$ cat config.mk
export PLATFORM = ihp-sg13g2
export DESIGN_NAME = mem_arbiter
export DESIGN_NICKNAME = d
export VERILOG_FILES = /design/src/rtl/mem_arbiter.sv
export SDC_FILE = /design/constraint.sdc
export NUM_CORES = 1
export LEC_CHECK = 0
export ABC_AREA = 1
export BUFFER_PORTS_ARGS = -buffer_cell sg13g2_buf_2
export CAP_MARGIN = 20
export CELL_PAD_IN_SITES_DETAIL_PLACEMENT = 0
export CELL_PAD_IN_SITES_GLOBAL_PLACEMENT = 2
export CORE_UTILIZATION = 31
export CTS_CLUSTER_SIZE = 6
export DETAILED_ROUTE_END_ITERATION = 8
export PLACE_DENSITY = 0.85
export SYNTH_ARGS = -nofsm -noshare
export SYNTH_HDL_FRONTEND = slang
export SYNTH_SLANG_ARGS = --single-unit
$ cat constraint.sdc
create_clock -name clk -period 1.3 [get_ports clk]
set_clock_uncertainty 0.2 [all_clocks]
set_input_delay 0.065 -clock clk [delete_from_list [all_inputs] [get_ports clk]]
set_output_delay 0.065 -clock clk [all_outputs]
set_load 0.02 [all_outputs]
$ cat src/rtl/mem_arbiter.sv
// Arbitrates I/D L1 misses onto one external memory port; grant lands one cycle after cs is sampled.
// No backpressure: a busy owner waits indefinitely for mem_ack, with one RESP cycle before re-arbitration.
module mem_arbiter #(
  parameter int ADDR_W = 32,
  parameter int LINE_W = 128
) (
  input  logic              clk,
  input  logic              rst,
  input  logic              i_cs,
  input  logic              i_we,
  input  logic [ADDR_W-1:0] i_addr,
  input  logic [LINE_W-1:0] i_wdata,
  output logic [LINE_W-1:0] i_rdata,
  output logic              i_ack,
  input  logic              d_cs,
  input  logic              d_we,
  input  logic [ADDR_W-1:0] d_addr,
  input  logic [LINE_W-1:0] d_wdata,
  output logic [LINE_W-1:0] d_rdata,
  output logic              d_ack,
  output logic              mem_cs,
  output logic              mem_we,
  output logic [ADDR_W-1:0] mem_addr,
  output logic [LINE_W-1:0] mem_wdata,
  input  logic [LINE_W-1:0] mem_rdata,
  input  logic              mem_ack
);

  typedef enum logic [1:0] {IDLE, BUSY_I, BUSY_D, RESP} state_t;
  localparam logic GNT_I = 1'b0;
  localparam logic GNT_D = 1'b1;

  state_t            state_q, state_d;
  logic              last_grant_q, last_grant_d;
  logic              mem_cs_q, mem_cs_d;
  logic              mem_we_q, mem_we_d;
  logic [ADDR_W-1:0] mem_addr_q, mem_addr_d;
  logic [LINE_W-1:0] mem_wdata_q, mem_wdata_d;
  logic [LINE_W-1:0] i_rdata_q, i_rdata_d;
  logic [LINE_W-1:0] d_rdata_q, d_rdata_d;
  logic              pick_d;

  always_ff @(posedge clk or negedge rst) begin
    if (!rst) begin
      state_q      <= IDLE;
      last_grant_q <= GNT_I;
      mem_cs_q     <= 1'b0;
      mem_we_q     <= 1'b0;
      mem_addr_q   <= '0;
      mem_wdata_q  <= '0;
      i_rdata_q    <= '0;
      d_rdata_q    <= '0;
    end else begin
      state_q      <= state_d;
      last_grant_q <= last_grant_d;
      mem_cs_q     <= mem_cs_d;
      mem_we_q     <= mem_we_d;
      mem_addr_q   <= mem_addr_d;
      mem_wdata_q  <= mem_wdata_d;
      i_rdata_q    <= i_rdata_d;
      d_rdata_q    <= d_rdata_d;
    end
  end

  always_comb begin
    state_d      = state_q;
    last_grant_d = last_grant_q;
    mem_cs_d     = mem_cs_q;
    mem_we_d     = mem_we_q;
    mem_addr_d   = mem_addr_q;
    mem_wdata_d  = mem_wdata_q;
    i_rdata_d    = i_rdata_q;
    d_rdata_d    = d_rdata_q;
    // On a tie D wins unless it was the previous winner.
    pick_d       = d_cs && (!i_cs || (last_grant_q == GNT_I));

    case (state_q)
      IDLE: begin
        if (i_cs || d_cs) begin
          state_d      = pick_d ? BUSY_D : BUSY_I;
          last_grant_d = pick_d ? GNT_D : GNT_I;
          mem_cs_d     = 1'b1;
          mem_we_d     = pick_d ? d_we : i_we;
          mem_addr_d   = pick_d ? d_addr : i_addr;
          mem_wdata_d  = pick_d ? d_wdata : i_wdata;
        end
      end
      BUSY_I, BUSY_D: begin
        if (mem_ack) begin
          state_d  = RESP;
          mem_cs_d = 1'b0;
          mem_we_d = 1'b0;
          if (!mem_we_q) begin
            if (state_q == BUSY_D) d_rdata_d = mem_rdata;
            else                   i_rdata_d = mem_rdata;
          end
        end
      end
      RESP:    state_d = IDLE;
      default: state_d = IDLE;
    endcase
  end

  // last_grant still names the owner while in RESP.
  assign i_ack     = (state_q == RESP) && (last_grant_q == GNT_I);
  assign d_ack     = (state_q == RESP) && (last_grant_q == GNT_D);
  assign mem_cs    = mem_cs_q;
  assign mem_we    = mem_we_q;
  assign mem_addr  = mem_addr_q;
  assign mem_wdata = mem_wdata_q;
  assign i_rdata   = i_rdata_q;
  assign d_rdata   = d_rdata_q;

endmodule
==> flow_summary.json, run 1 <==
{
  "vias_per_cell": 5.83,
  "worst_slack_ns": -0.0409,
  "ys_warn_count": 1,
  "swShare": 0.296,
  "ys_seq_elements": 421,
  "via_count": 21500,
  "htree_levels": 4,
  "drt_first_pass_iters": 4,
  "synth_nets": 2332,
  "fp.dieH_um": 368,
  "dp.cells": 2958,
  "route.antenna.remaining_nets": 0,
  "cpLargestDelayFamily": "buffers and inverters",
  "path_buf_inv": 8,
  "crit_type": "in2reg",
  "maxUsedRoutingLayer": "Metal5",
  "final_cells": 3693,
  "syn_inst": 1877,
  "final-hold-violation-count": 0,
  "start_util": 0.315,
  "ios": 875,
  "cts_num_sinks": 421,
  "p_int_mw": 44.9,
  "status": "finished with violations",
  "period_share": 1.03,
  "min_period_ns": 1.34,
  "num-nets-final": 4139,
  "pwr-share-seq": 0.443,
  "gp_congestion": 0.658,
  "p_leak_nw": 3850,
  "p_sw_mw": 18.9,
  "cts_tree": "done",
  "critPathLaunchType": "primary input",
  "first_global_vias": 20700,
  "wl_metal4_um": 9140,
  "grt_pass1_wl_um": 174000,
  "root_buffer": "buf_16",
  "setup_viol": 24,
  "cpMostUsedCell": "buf_2",
  "cts_made_buffers": 88,
  "synth_area_sq_mm": 0.0344,
  "drt-initial-drc-count": 1556,
  "final-max-slew-violation-count": 0,
  "fin_util": 0.533,
  "wl_metal2_um": 68300,
  "die_area_sq_mm": 0.136,
  "metal3_wirelength_um": 53000,
  "drt_wl_total_um": 130000,
  "clk_path_buf_depth": 3,
  "maxCapViolCount": 0,
  "clk_latency_ns": 0.32,
  "wl_per_cell_um": 35.3,
  "p_per_area_mw_per_mm2": 1090,
  "drc_errors": 0,
  "synth_seq_area_share": 0.599,
  "violations": "fanout limit, setup timing",
  "endpoint_kind": "flop",
  "totalPowerFinal_mw": 63.8,
  "cpPeakStageDelay_ns": 0.37,
  "die_width_um": 368,
  "tns_ns": -0.385,
  "taps": 0,
  "grt_max_degree": 17,
  "drive_above_1_share": 0.344,
  "power_frac_comb": 0.314,
  "tightest_slew_ns": 0.266,
  "avgSynthCellArea_sq_um": 18.3,
  "gr-total-overflow": 0,
  "crit_path_cell_trace": "dlygate4sd3_1 > buf_2 > inv_2 > nor2_1 > nand2_2 > buf_8 > buf_2 > buf_16 > buf_4 > buf_2 > nand2_1 > o21ai_1",
  "track_usage": 0.114,
  "dp_hpwl_um": 94100,
  "syn_to_final_growth_pct": 69.4,
  "clk_pin_slew_ns": 0.02,
  "cp_data_required_time_ns": 1.33,
  "max_freq_mhz": 746,
  "crit_arrival_ns": 1.37,
  "rows": 87,
  "slew_headroom": 0.894,
  "ys_types": 15,
  "vdd_drop_max_mv": 21.8,
  "num_antenna_cells": 0,
  "hold_path_class": "reg2reg",
  "antenna_found_initial": 0,
  "pwr-share-clk": 0.243,
  "cp_max_fo": 8,
  "core_sq_mm": 0.109,
  "io_buffers": 874,
  "drv_fanout": 1,
  "cp_slowest_cell": "dlygate4sd3_1"
}
==> worst min-delay path, cell delays in order (launching register included) <==
cell	delay [ns]
dfrbpq_1	0.17
nand2_1	0.04
o21ai_1	0.04
==> power by group through the flow <==
stage                     combinational (mW)  clock [mW]  sequential, mW
after floorplan                         7.08           0            30.8
after global placement                  18.0           0            28.1
after detailed placement                18.2           0            28.2
after CTS                               19.2        15.6            28.1
after global routing                    21.5        16.2            28.6
final                                   20.0        15.5            28.2
==> metrics by stage <==
step	setup WS (ns)	cell area [sq um]	hold WS [ns]
2_1_floorplan	0.250	34400	-0.0380
3_3_place_gp	0.0299	43300	0.0415
3_5_place_dp	-0.0842	43300	0.0430
4_1_cts	0.0153	55200	0.00250
5_1_grt	-0.0206	58300	-0.0192
6_report	-0.0409	58300	0.0839
==> synth_stat cells <==
cell      number  area share
buf_16        12       0.016
nor2_2         2     0.00063
dfrbpq_1     421        0.60
nor2b_1        1     0.00026
nor2_1       167       0.035
nand2_1      438       0.092
buf_4         16      0.0067
a21oi_2       90       0.038
inv_2          3     0.00063
buf_8         79       0.054
inv_1        133       0.021
nand2b_1       1     0.00026
buf_2         23      0.0061
a21oi_1      232       0.061
o21ai_1      259       0.068
==> kinds of logic after synthesis <==
kind of cell | Yosys count | synth area share
flops | 421 | 0.599
compound gates | 581 | 0.167
simple gates | 609 | 0.129
buf+inv | 266 | 0.104
==> layout make-up <==
cell class,instances,area (sq um)
Inverter,136,746
Sequential cell,421,20600
Timing Repair Buffer,1847,22300
Fill cell,5665,51100
Multi-Input combinational cell,1190,10200
Clock buffer,97,4400
Clock inverter,2,16.3
==> per-layer routing <==
metal / track usage / vias to the layer above
Metal5: 0 / -
Metal4: 0.00900 / 8
Metal3: 0.171 / 999
Metal2: 0.287 / 10400
Metal1: - / 10100
==> what timing repair did <==
item | in CTS | in global routing
setup endpoints to repair | 18 | 125
hold endpoints to repair | 472 | 208
hold buffers | 454 | 180
setup buffers | 0 | 2
gates resized for setup | 7 | 33
pin swaps | 0 | 2
==> worst paths after layout <==
path | startpoint | slack [ns] | cells past startpoint | to
setup / recovery | mem_ack | -0.04 | 12 | d_rdata[64]
hold / removal | i_rdata[24] | 0.08 | 2 | i_rdata[24]
setup reg to reg | last_grant_q | -0.01 | 7 | mem_wdata[56]
hold reg to reg | i_rdata[24] | 0.08 | 2 | i_rdata[24]
max in group asynchronous | rst | 0.07 | 6 | i_rdata[3]
min in group asynchronous | rst | 0.35 | 4 | mem_wdata[66]
==> cell usage in the layout, fill, tap and decap left out <==
cell,count
nor2_2,4
buf_4,53
nand2_2,4
dfrbpq_1,419
dfrbpq_2,2
dlygate4sd3_1,634
nor2_1,165
o21ai_1,259
nand2b_1,1
buf_2,956
nand2_1,434
a21oi_2,95
inv_1,134
nor2b_1,1
buf_16,101
inv_2,3
buf_1,149
inv_4,1
buf_8,51
a21oi_1,227
==> registers in the layout, indices dropped and copies added (netlist names) <==
name and count:
d_rdata 128, mem_addr 32, state_q 2, mem_wdata 128
last_grant_q 1, mem_we 1, mem_cs 1, i_rdata 128
No activity file was read; power rests on OpenSTA's default activity.
==> run 2, diff against run 1 <==
--- a/config.mk
+++ b/config.mk
@@ -13,7 +13,7 @@
 export CORE_UTILIZATION = 31
 export CTS_CLUSTER_SIZE = 6
 export DETAILED_ROUTE_END_ITERATION = 8
-export PLACE_DENSITY = 0.85
+export PLACE_DENSITY = 0.92
 export SYNTH_ARGS = -nofsm -noshare
 export SYNTH_HDL_FRONTEND = slang
 export SYNTH_SLANG_ARGS = --single-unit
==> run 2 against run 1 <==
Worst setup slack lost 0.093 ns. Utilization shrank 0.76 points. Sequential power is essentially flat. Largest cell class unchanged. Combinational power is essentially flat. Clock power is essentially flat. Critical path type is now reg2reg. Final area shrank 1.4%. Sequential cell count is the same. Cell count shrank 1.6%. Worst hold slack lost 0.0015 ns. The run still ends with fanout limit, setup timing unresolved. Register-to-register slack lost 0.12 ns.
==> flow_summary.json, run 2 (synthesized netlist as in run 1, its figures left out) <==
{
  "status": "finished with violations",
  "violations": "fanout limit, setup timing",
  "p_per_area_mw_per_mm2": 1110,
  "drive_above_1_share": 0.354,
  "first_global_vias": 20400,
  "min_period_ns": 1.43,
  "crit_arrival_ns": 1.45,
  "reg2reg_from": "state_q[1]",
  "drt_first_pass_iters": 5,
  "crit_type": "reg2reg",
  "vias_per_cell": 5.93,
  "final-max-slew-violation-count": 0,
  "vdd_drop_max_mv": 26.8,
  "grt_max_degree": 17,
  "stdcell_area_sq_mm": 0.0575,
  "gp_congestion": 0.659,
  "postPlaceCellArea_sq_mm": 0.0431,
  "maxCapViolCount": 0,
  "num-nets-final": 4080,
  "period_share": 1.10,
  "use_metal2": 0.286,
  "r2r_end": "mem_wdata[70]",
  "tightest_slew_ns": 0.259,
  "crit_path_cell_trace": "buf_2 > nor2_2 > o21ai_1 > buf_8 > buf_8 > buf_4 > buf_2 > a21oi_2 > a21oi_1",
  "grt_pass1_wl_um": 171000,
  "gr-total-overflow": 0,
  "die_area_sq_mm": 0.136,
  "critPathLaunchType": "flop",
  "pre_cts_slack_ns": -0.272,
  "cts_made_buffers": 88,
  "final_cells": 3634,
  "wl_metal4_um": 12900,
  "dp_hpwl_um": 90800,
  "hold_ws_ns": 0.0824,
  "antenna_found_initial": 0,
  "totalPowerFinal_mw": 64.0,
  "route.antenna.remaining_nets": 0,
  "drc_errors": 0,
  "clk_path_buf_depth": 3,
  "start_util": 0.315,
  "worst_slack_ns": -0.134,
  "cts_num_sinks": 421,
  "hold_path_end": "i_rdata[108]",
  "cp_data_required_time_ns": 1.31,
  "cts_tree": "done",
  "reg2regPathDepth": 9,
  "ios": 875,
  "hold_path_class": "reg2reg",
  "clk_latency_ns": 0.32,
  "grt-busiest-layer": "Metal2",
  "via_count": 21500,
  "seq_area_sq_mm": 0.0206,
  "core_sq_mm": 0.109,
  "slew_headroom": 0.897,
  "drv_fanout": 1,
  "layout_commonest_cell": "buf_2",
  "p_leak_nw": 3900,
  "syn_to_final_growth_pct": 67.0,
  "grt_util_metal3": 0.166,
  "metal3_wirelength_um": 51400,
  "track_usage": 0.112,
  "rsz0062_at_grt": "true",
  "fp.dieH_um": 368,
  "n_fill_cell": 5623,
  "htree_levels": 4,
  "die_width_um": 368,
  "wl_metal2_um": 66800,
  "num_antenna_cells": 0,
  "max_freq_mhz": 697,
  "taps": 0,
  "io_buffers": 874,
  "wl_per_cell_um": 36.2,
  "tns_ns": -0.806,
  "reg2reg_setup_slack_ns": -0.13,
  "root_buffer": "buf_16",
  "setup_viol": 19,
  "drt-initial-drc-count": 1766,
  "cp_max_fo": 8,
  "cp_slowest_cell": "dfrbpq_2",
  "endpoint_kind": "flop",
  "worstHoldStart": "i_rdata[108]",
  "drt_wl_total_um": 131000,
  "clk_pin_slew_ns": 0.02,
  "cpPeakStageDelay_ns": 0.19,
  "final-hold-violation-count": 0,
  "whs_path_depth": 2,
  "fin_util": 0.525,
  "multiInputGateArea_sq_mm": 0.0103,
  "metal4_usage": 0.00938,
  "rows": 87,
  "dp.cells": 2939,
  "final_cell_mix": "955 x buf_2, 586 x dlygate4sd3_1, 434 x nand2_1"
}
-- run 2: cell types whose count changed in the layout (fill, tap and decap cells not counted), moves of 5 or more --
cell           delta
a21oi_2          +19
a21oi_1          -19
buf_8             +6
buf_4             -8
dlygate4sd3_1    -48
buf_1             -5
-- run 2: what timing repair did --
action                                  CTS  global route
endpoints found under the setup margin   99            89
endpoints found under the hold margin   448            87
setup buffers                             1             9
pin swaps                                 1             2
hold buffers                            473           114
gates resized for setup                  14            47
-- run 2: power by group --
group	internal (mW)	switching [mW]
registers	25.8	2.27
clock network	10.8	4.74
logic	8.20	12.1
-- run 2: layout make-up --
type | count | area share
clock buffers | 97 | 0.0766
repair buffers | 1788 | 0.371
multi-input cells | 1190 | 0.180
clock inverters | 2 | 0.000284
inverters | 136 | 0.0130
flip-flops and latches | 421 | 0.359
-- run 2: critical path, delay by kind of cell (launching register included) --
kind | cells | cell delay, ns
simple gates | 1 | 0.07
compound gates | 3 | 0.33
buf+inv | 5 | 0.54
flops | 1 | 0.19
-- run 2: worst max-delay path by stage --
stage | slack, ns | startpoint | end
after CTS | -0.004 | state_q[1] | mem_wdata[0]
after detailed placement | -0.27 | state_q[0] | i_rdata[117]
after floorplan | 0.25 | state_q[0] | mem_wdata[27]
after global routing | -0.12 | state_q[1] | mem_wdata[3]
after global placement | -0.07 | state_q[1] | d_rdata[80]
final | -0.13 | state_q[1] | mem_wdata[70]
-- run 2: routing by layer --
metal   up-vias  part of all wire
Metal3     1220              0.39
Metal2    10300              0.51
Metal1     9976                 -
Metal5        -            0.0021
Metal4       27             0.098
==> run 3, diff against run 2 <==
--- a/config.mk
+++ b/config.mk
@@ -8,10 +8,8 @@
 export ABC_AREA = 1
 export BUFFER_PORTS_ARGS = -buffer_cell sg13g2_buf_2
 export CAP_MARGIN = 20
-export CELL_PAD_IN_SITES_DETAIL_PLACEMENT = 0
-export CELL_PAD_IN_SITES_GLOBAL_PLACEMENT = 2
-export CORE_UTILIZATION = 31
-export CTS_CLUSTER_SIZE = 6
+export CORE_UTILIZATION = 49
+export CTS_CLUSTER_SIZE = 5
 export DETAILED_ROUTE_END_ITERATION = 8
 export PLACE_DENSITY = 0.92
 export SYNTH_ARGS = -nofsm -noshare
==> run 3 against run 2 <==
The run still ends with fanout limit, setup timing unresolved. Cell count rose by 2.7%. Sequential cell count did not move. Wire length grew 60%. Global-route usage increased by 15 points. Worst hold slack got worse by 0.042 ns. Die area fell by 34%. Clock power rose by 20%. Largest cell class unchanged. Largest power group unchanged.
==> flow_summary.json, run 3 (synthesized netlist as in run 1, its figures left out) <==
{
  "gp_congestion": 0.645,
  "cts_tree": "done",
  "vias_per_cell": 7.86,
  "syn_to_final_growth_pct": 79.1,
  "critPathLaunchType": "flop",
  "dp_hpwl_um": 87700,
  "via_count": 29300,
  "use_metal2": 0.616,
  "antenna_found_initial": 0,
  "maxCapViolCount": 0,
  "grt_util_metal3": 0.325,
  "layout_commonest_cell": "buf_2",
  "violations": "fanout limit, setup timing",
  "clk_latency_ns": 0.42,
  "root_buffer": "buf_8",
  "hold_path_class": "in2reg",
  "tightest_slew_ns": 0.356,
  "route.antenna.remaining_nets": 0,
  "tns_ns": -17.19,
  "grt_max_degree": 17,
  "max_freq_mhz": 673,
  "core_sq_mm": 0.0690,
  "setup_viol": 330,
  "hold_ws_ns": 0.0404,
  "metal4_usage": 0.130,
  "ios": 875,
  "drc_errors": 0,
  "final-hold-violation-count": 0,
  "seq_area_sq_mm": 0.0206,
  "endpoint_kind": "flop",
  "drv_fanout": 1,
  "htree_levels": 4,
  "n_fill_cell": 1227,
  "drt_wl_total_um": 210000,
  "drive_above_1_share": 0.415,
  "gr-total-overflow": 0,
  "wl_per_cell_um": 56.3,
  "clk_pin_slew_ns": 0.03,
  "io_buffers": 874,
  "period_share": 1.14,
  "multiInputGateArea_sq_mm": 0.0112,
  "reg2reg_setup_slack_ns": -0.19,
  "rsz0062_at_grt": "true",
  "crit_arrival_ns": 1.53,
  "taps": 0,
  "crit_type": "reg2reg",
  "p_leak_nw": 1410,
  "grt-busiest-layer": "Metal2",
  "worst_slack_ns": -0.187,
  "track_usage": 0.258,
  "final_cells": 3732,
  "cts_made_buffers": 102,
  "final_cell_mix": "945 x buf_2, 605 x dlygate4sd3_1, 417 x dfrbpq_1",
  "final-max-slew-violation-count": 0,
  "drt_first_pass_iters": 5,
  "fin_util": 0.893,
  "start_util": 0.499,
  "vdd_drop_max_mv": 28.8,
  "status": "finished with violations",
  "num-nets-final": 4175,
  "fp.dieH_um": 300,
  "die_area_sq_mm": 0.0900,
  "first_global_vias": 25800,
  "rows": 69,
  "p_per_area_mw_per_mm2": 1230,
  "dp.cells": 2970,
  "cp_max_fo": 7,
  "die_width_um": 300,
  "min_period_ns": 1.49,
  "grt_pass1_wl_um": 251000,
  "slew_headroom": 0.858,
  "drt-initial-drc-count": 5338,
  "clk_path_buf_depth": 3,
  "cp_data_required_time_ns": 1.34,
  "cts_num_sinks": 421
}
## run 3: cell count changes in the layout (fill, tap and decap cells not counted), sizes merged
cell and change:
buf +79, dlygate4sd3 +19, antennanp +1, inv -1
## run 3: critical path: stages, from the launching register on
cell      delay [ns]
dfrbpq_2        0.23
inv_4           0.04
nor2_2          0.09
nand2_2         0.11
buf_8           0.12
buf_16          0.09
buf_16          0.08
buf_16          0.08
buf_16          0.07
o21ai_1         0.20
## run 3: timing repair
action,CTS,global route
hold buffers,603,2
setup buffers,10,35
pin swaps,5,71
endpoints found under the setup margin,118,399
hold endpoints to repair,478,5
gates resized for setup,27,460
## run 3: power breakdown
part / internal (mW) / total (mW) / switching [mW]
clock network: 12.6 / 18.7 / 6.10
registers: 25.8 / 30.2 / 4.37
logic: 10.3 / 27.2 / 16.9
## run 3: area by class of cell
cell class / instances / area share
timing repair buffer: 1869 / 0.387
sequential: 421 / 0.335
multi-input combinational: 1190 / 0.183
antenna: 1 / 0.0000883
inverter: 136 / 0.0122
clock buffer: 114 / 0.0832
clock inverter: 1 / 0.0000883
## run 3: worst paths after layout
check                           cells after the start      endpoint     startpoint
worst max-delay path                                9   d_rdata[76]     state_q[1]
worst min-delay path                                4   i_rdata[67]  mem_rdata[67]
worst max register to register                      9   d_rdata[76]     state_q[1]
worst min register to register                      2   d_rdata[17]    d_rdata[17]
max in group asynchronous                           6  mem_addr[26]            rst
min in group asynchronous                           4  mem_wdata[6]            rst
## run 3: routing by layer
| layer | up-vias | wire (um) |
|---|---|---|
| Metal1 | 10200 | - |
| Metal4 | 516 | 51600 |
| Metal3 | 4801 | 74000 |
| Metal5 | - | 3410 |
| Metal2 | 13900 | 81000 |
## run 3: stage by stage
step / setup WS (ns) / area (sq um) / power, mW
final: -0.187 / 61600 / 76.1
after global routing: -0.223 / 61600 / 76.6
after CTS: -0.0148 / 58400 / 66.2
after detailed placement: -0.123 / 43200 / 46.2
after global placement: 0.0603 / 43200 / 45.2
after floorplan: 0.250 / 34400 / 37.9
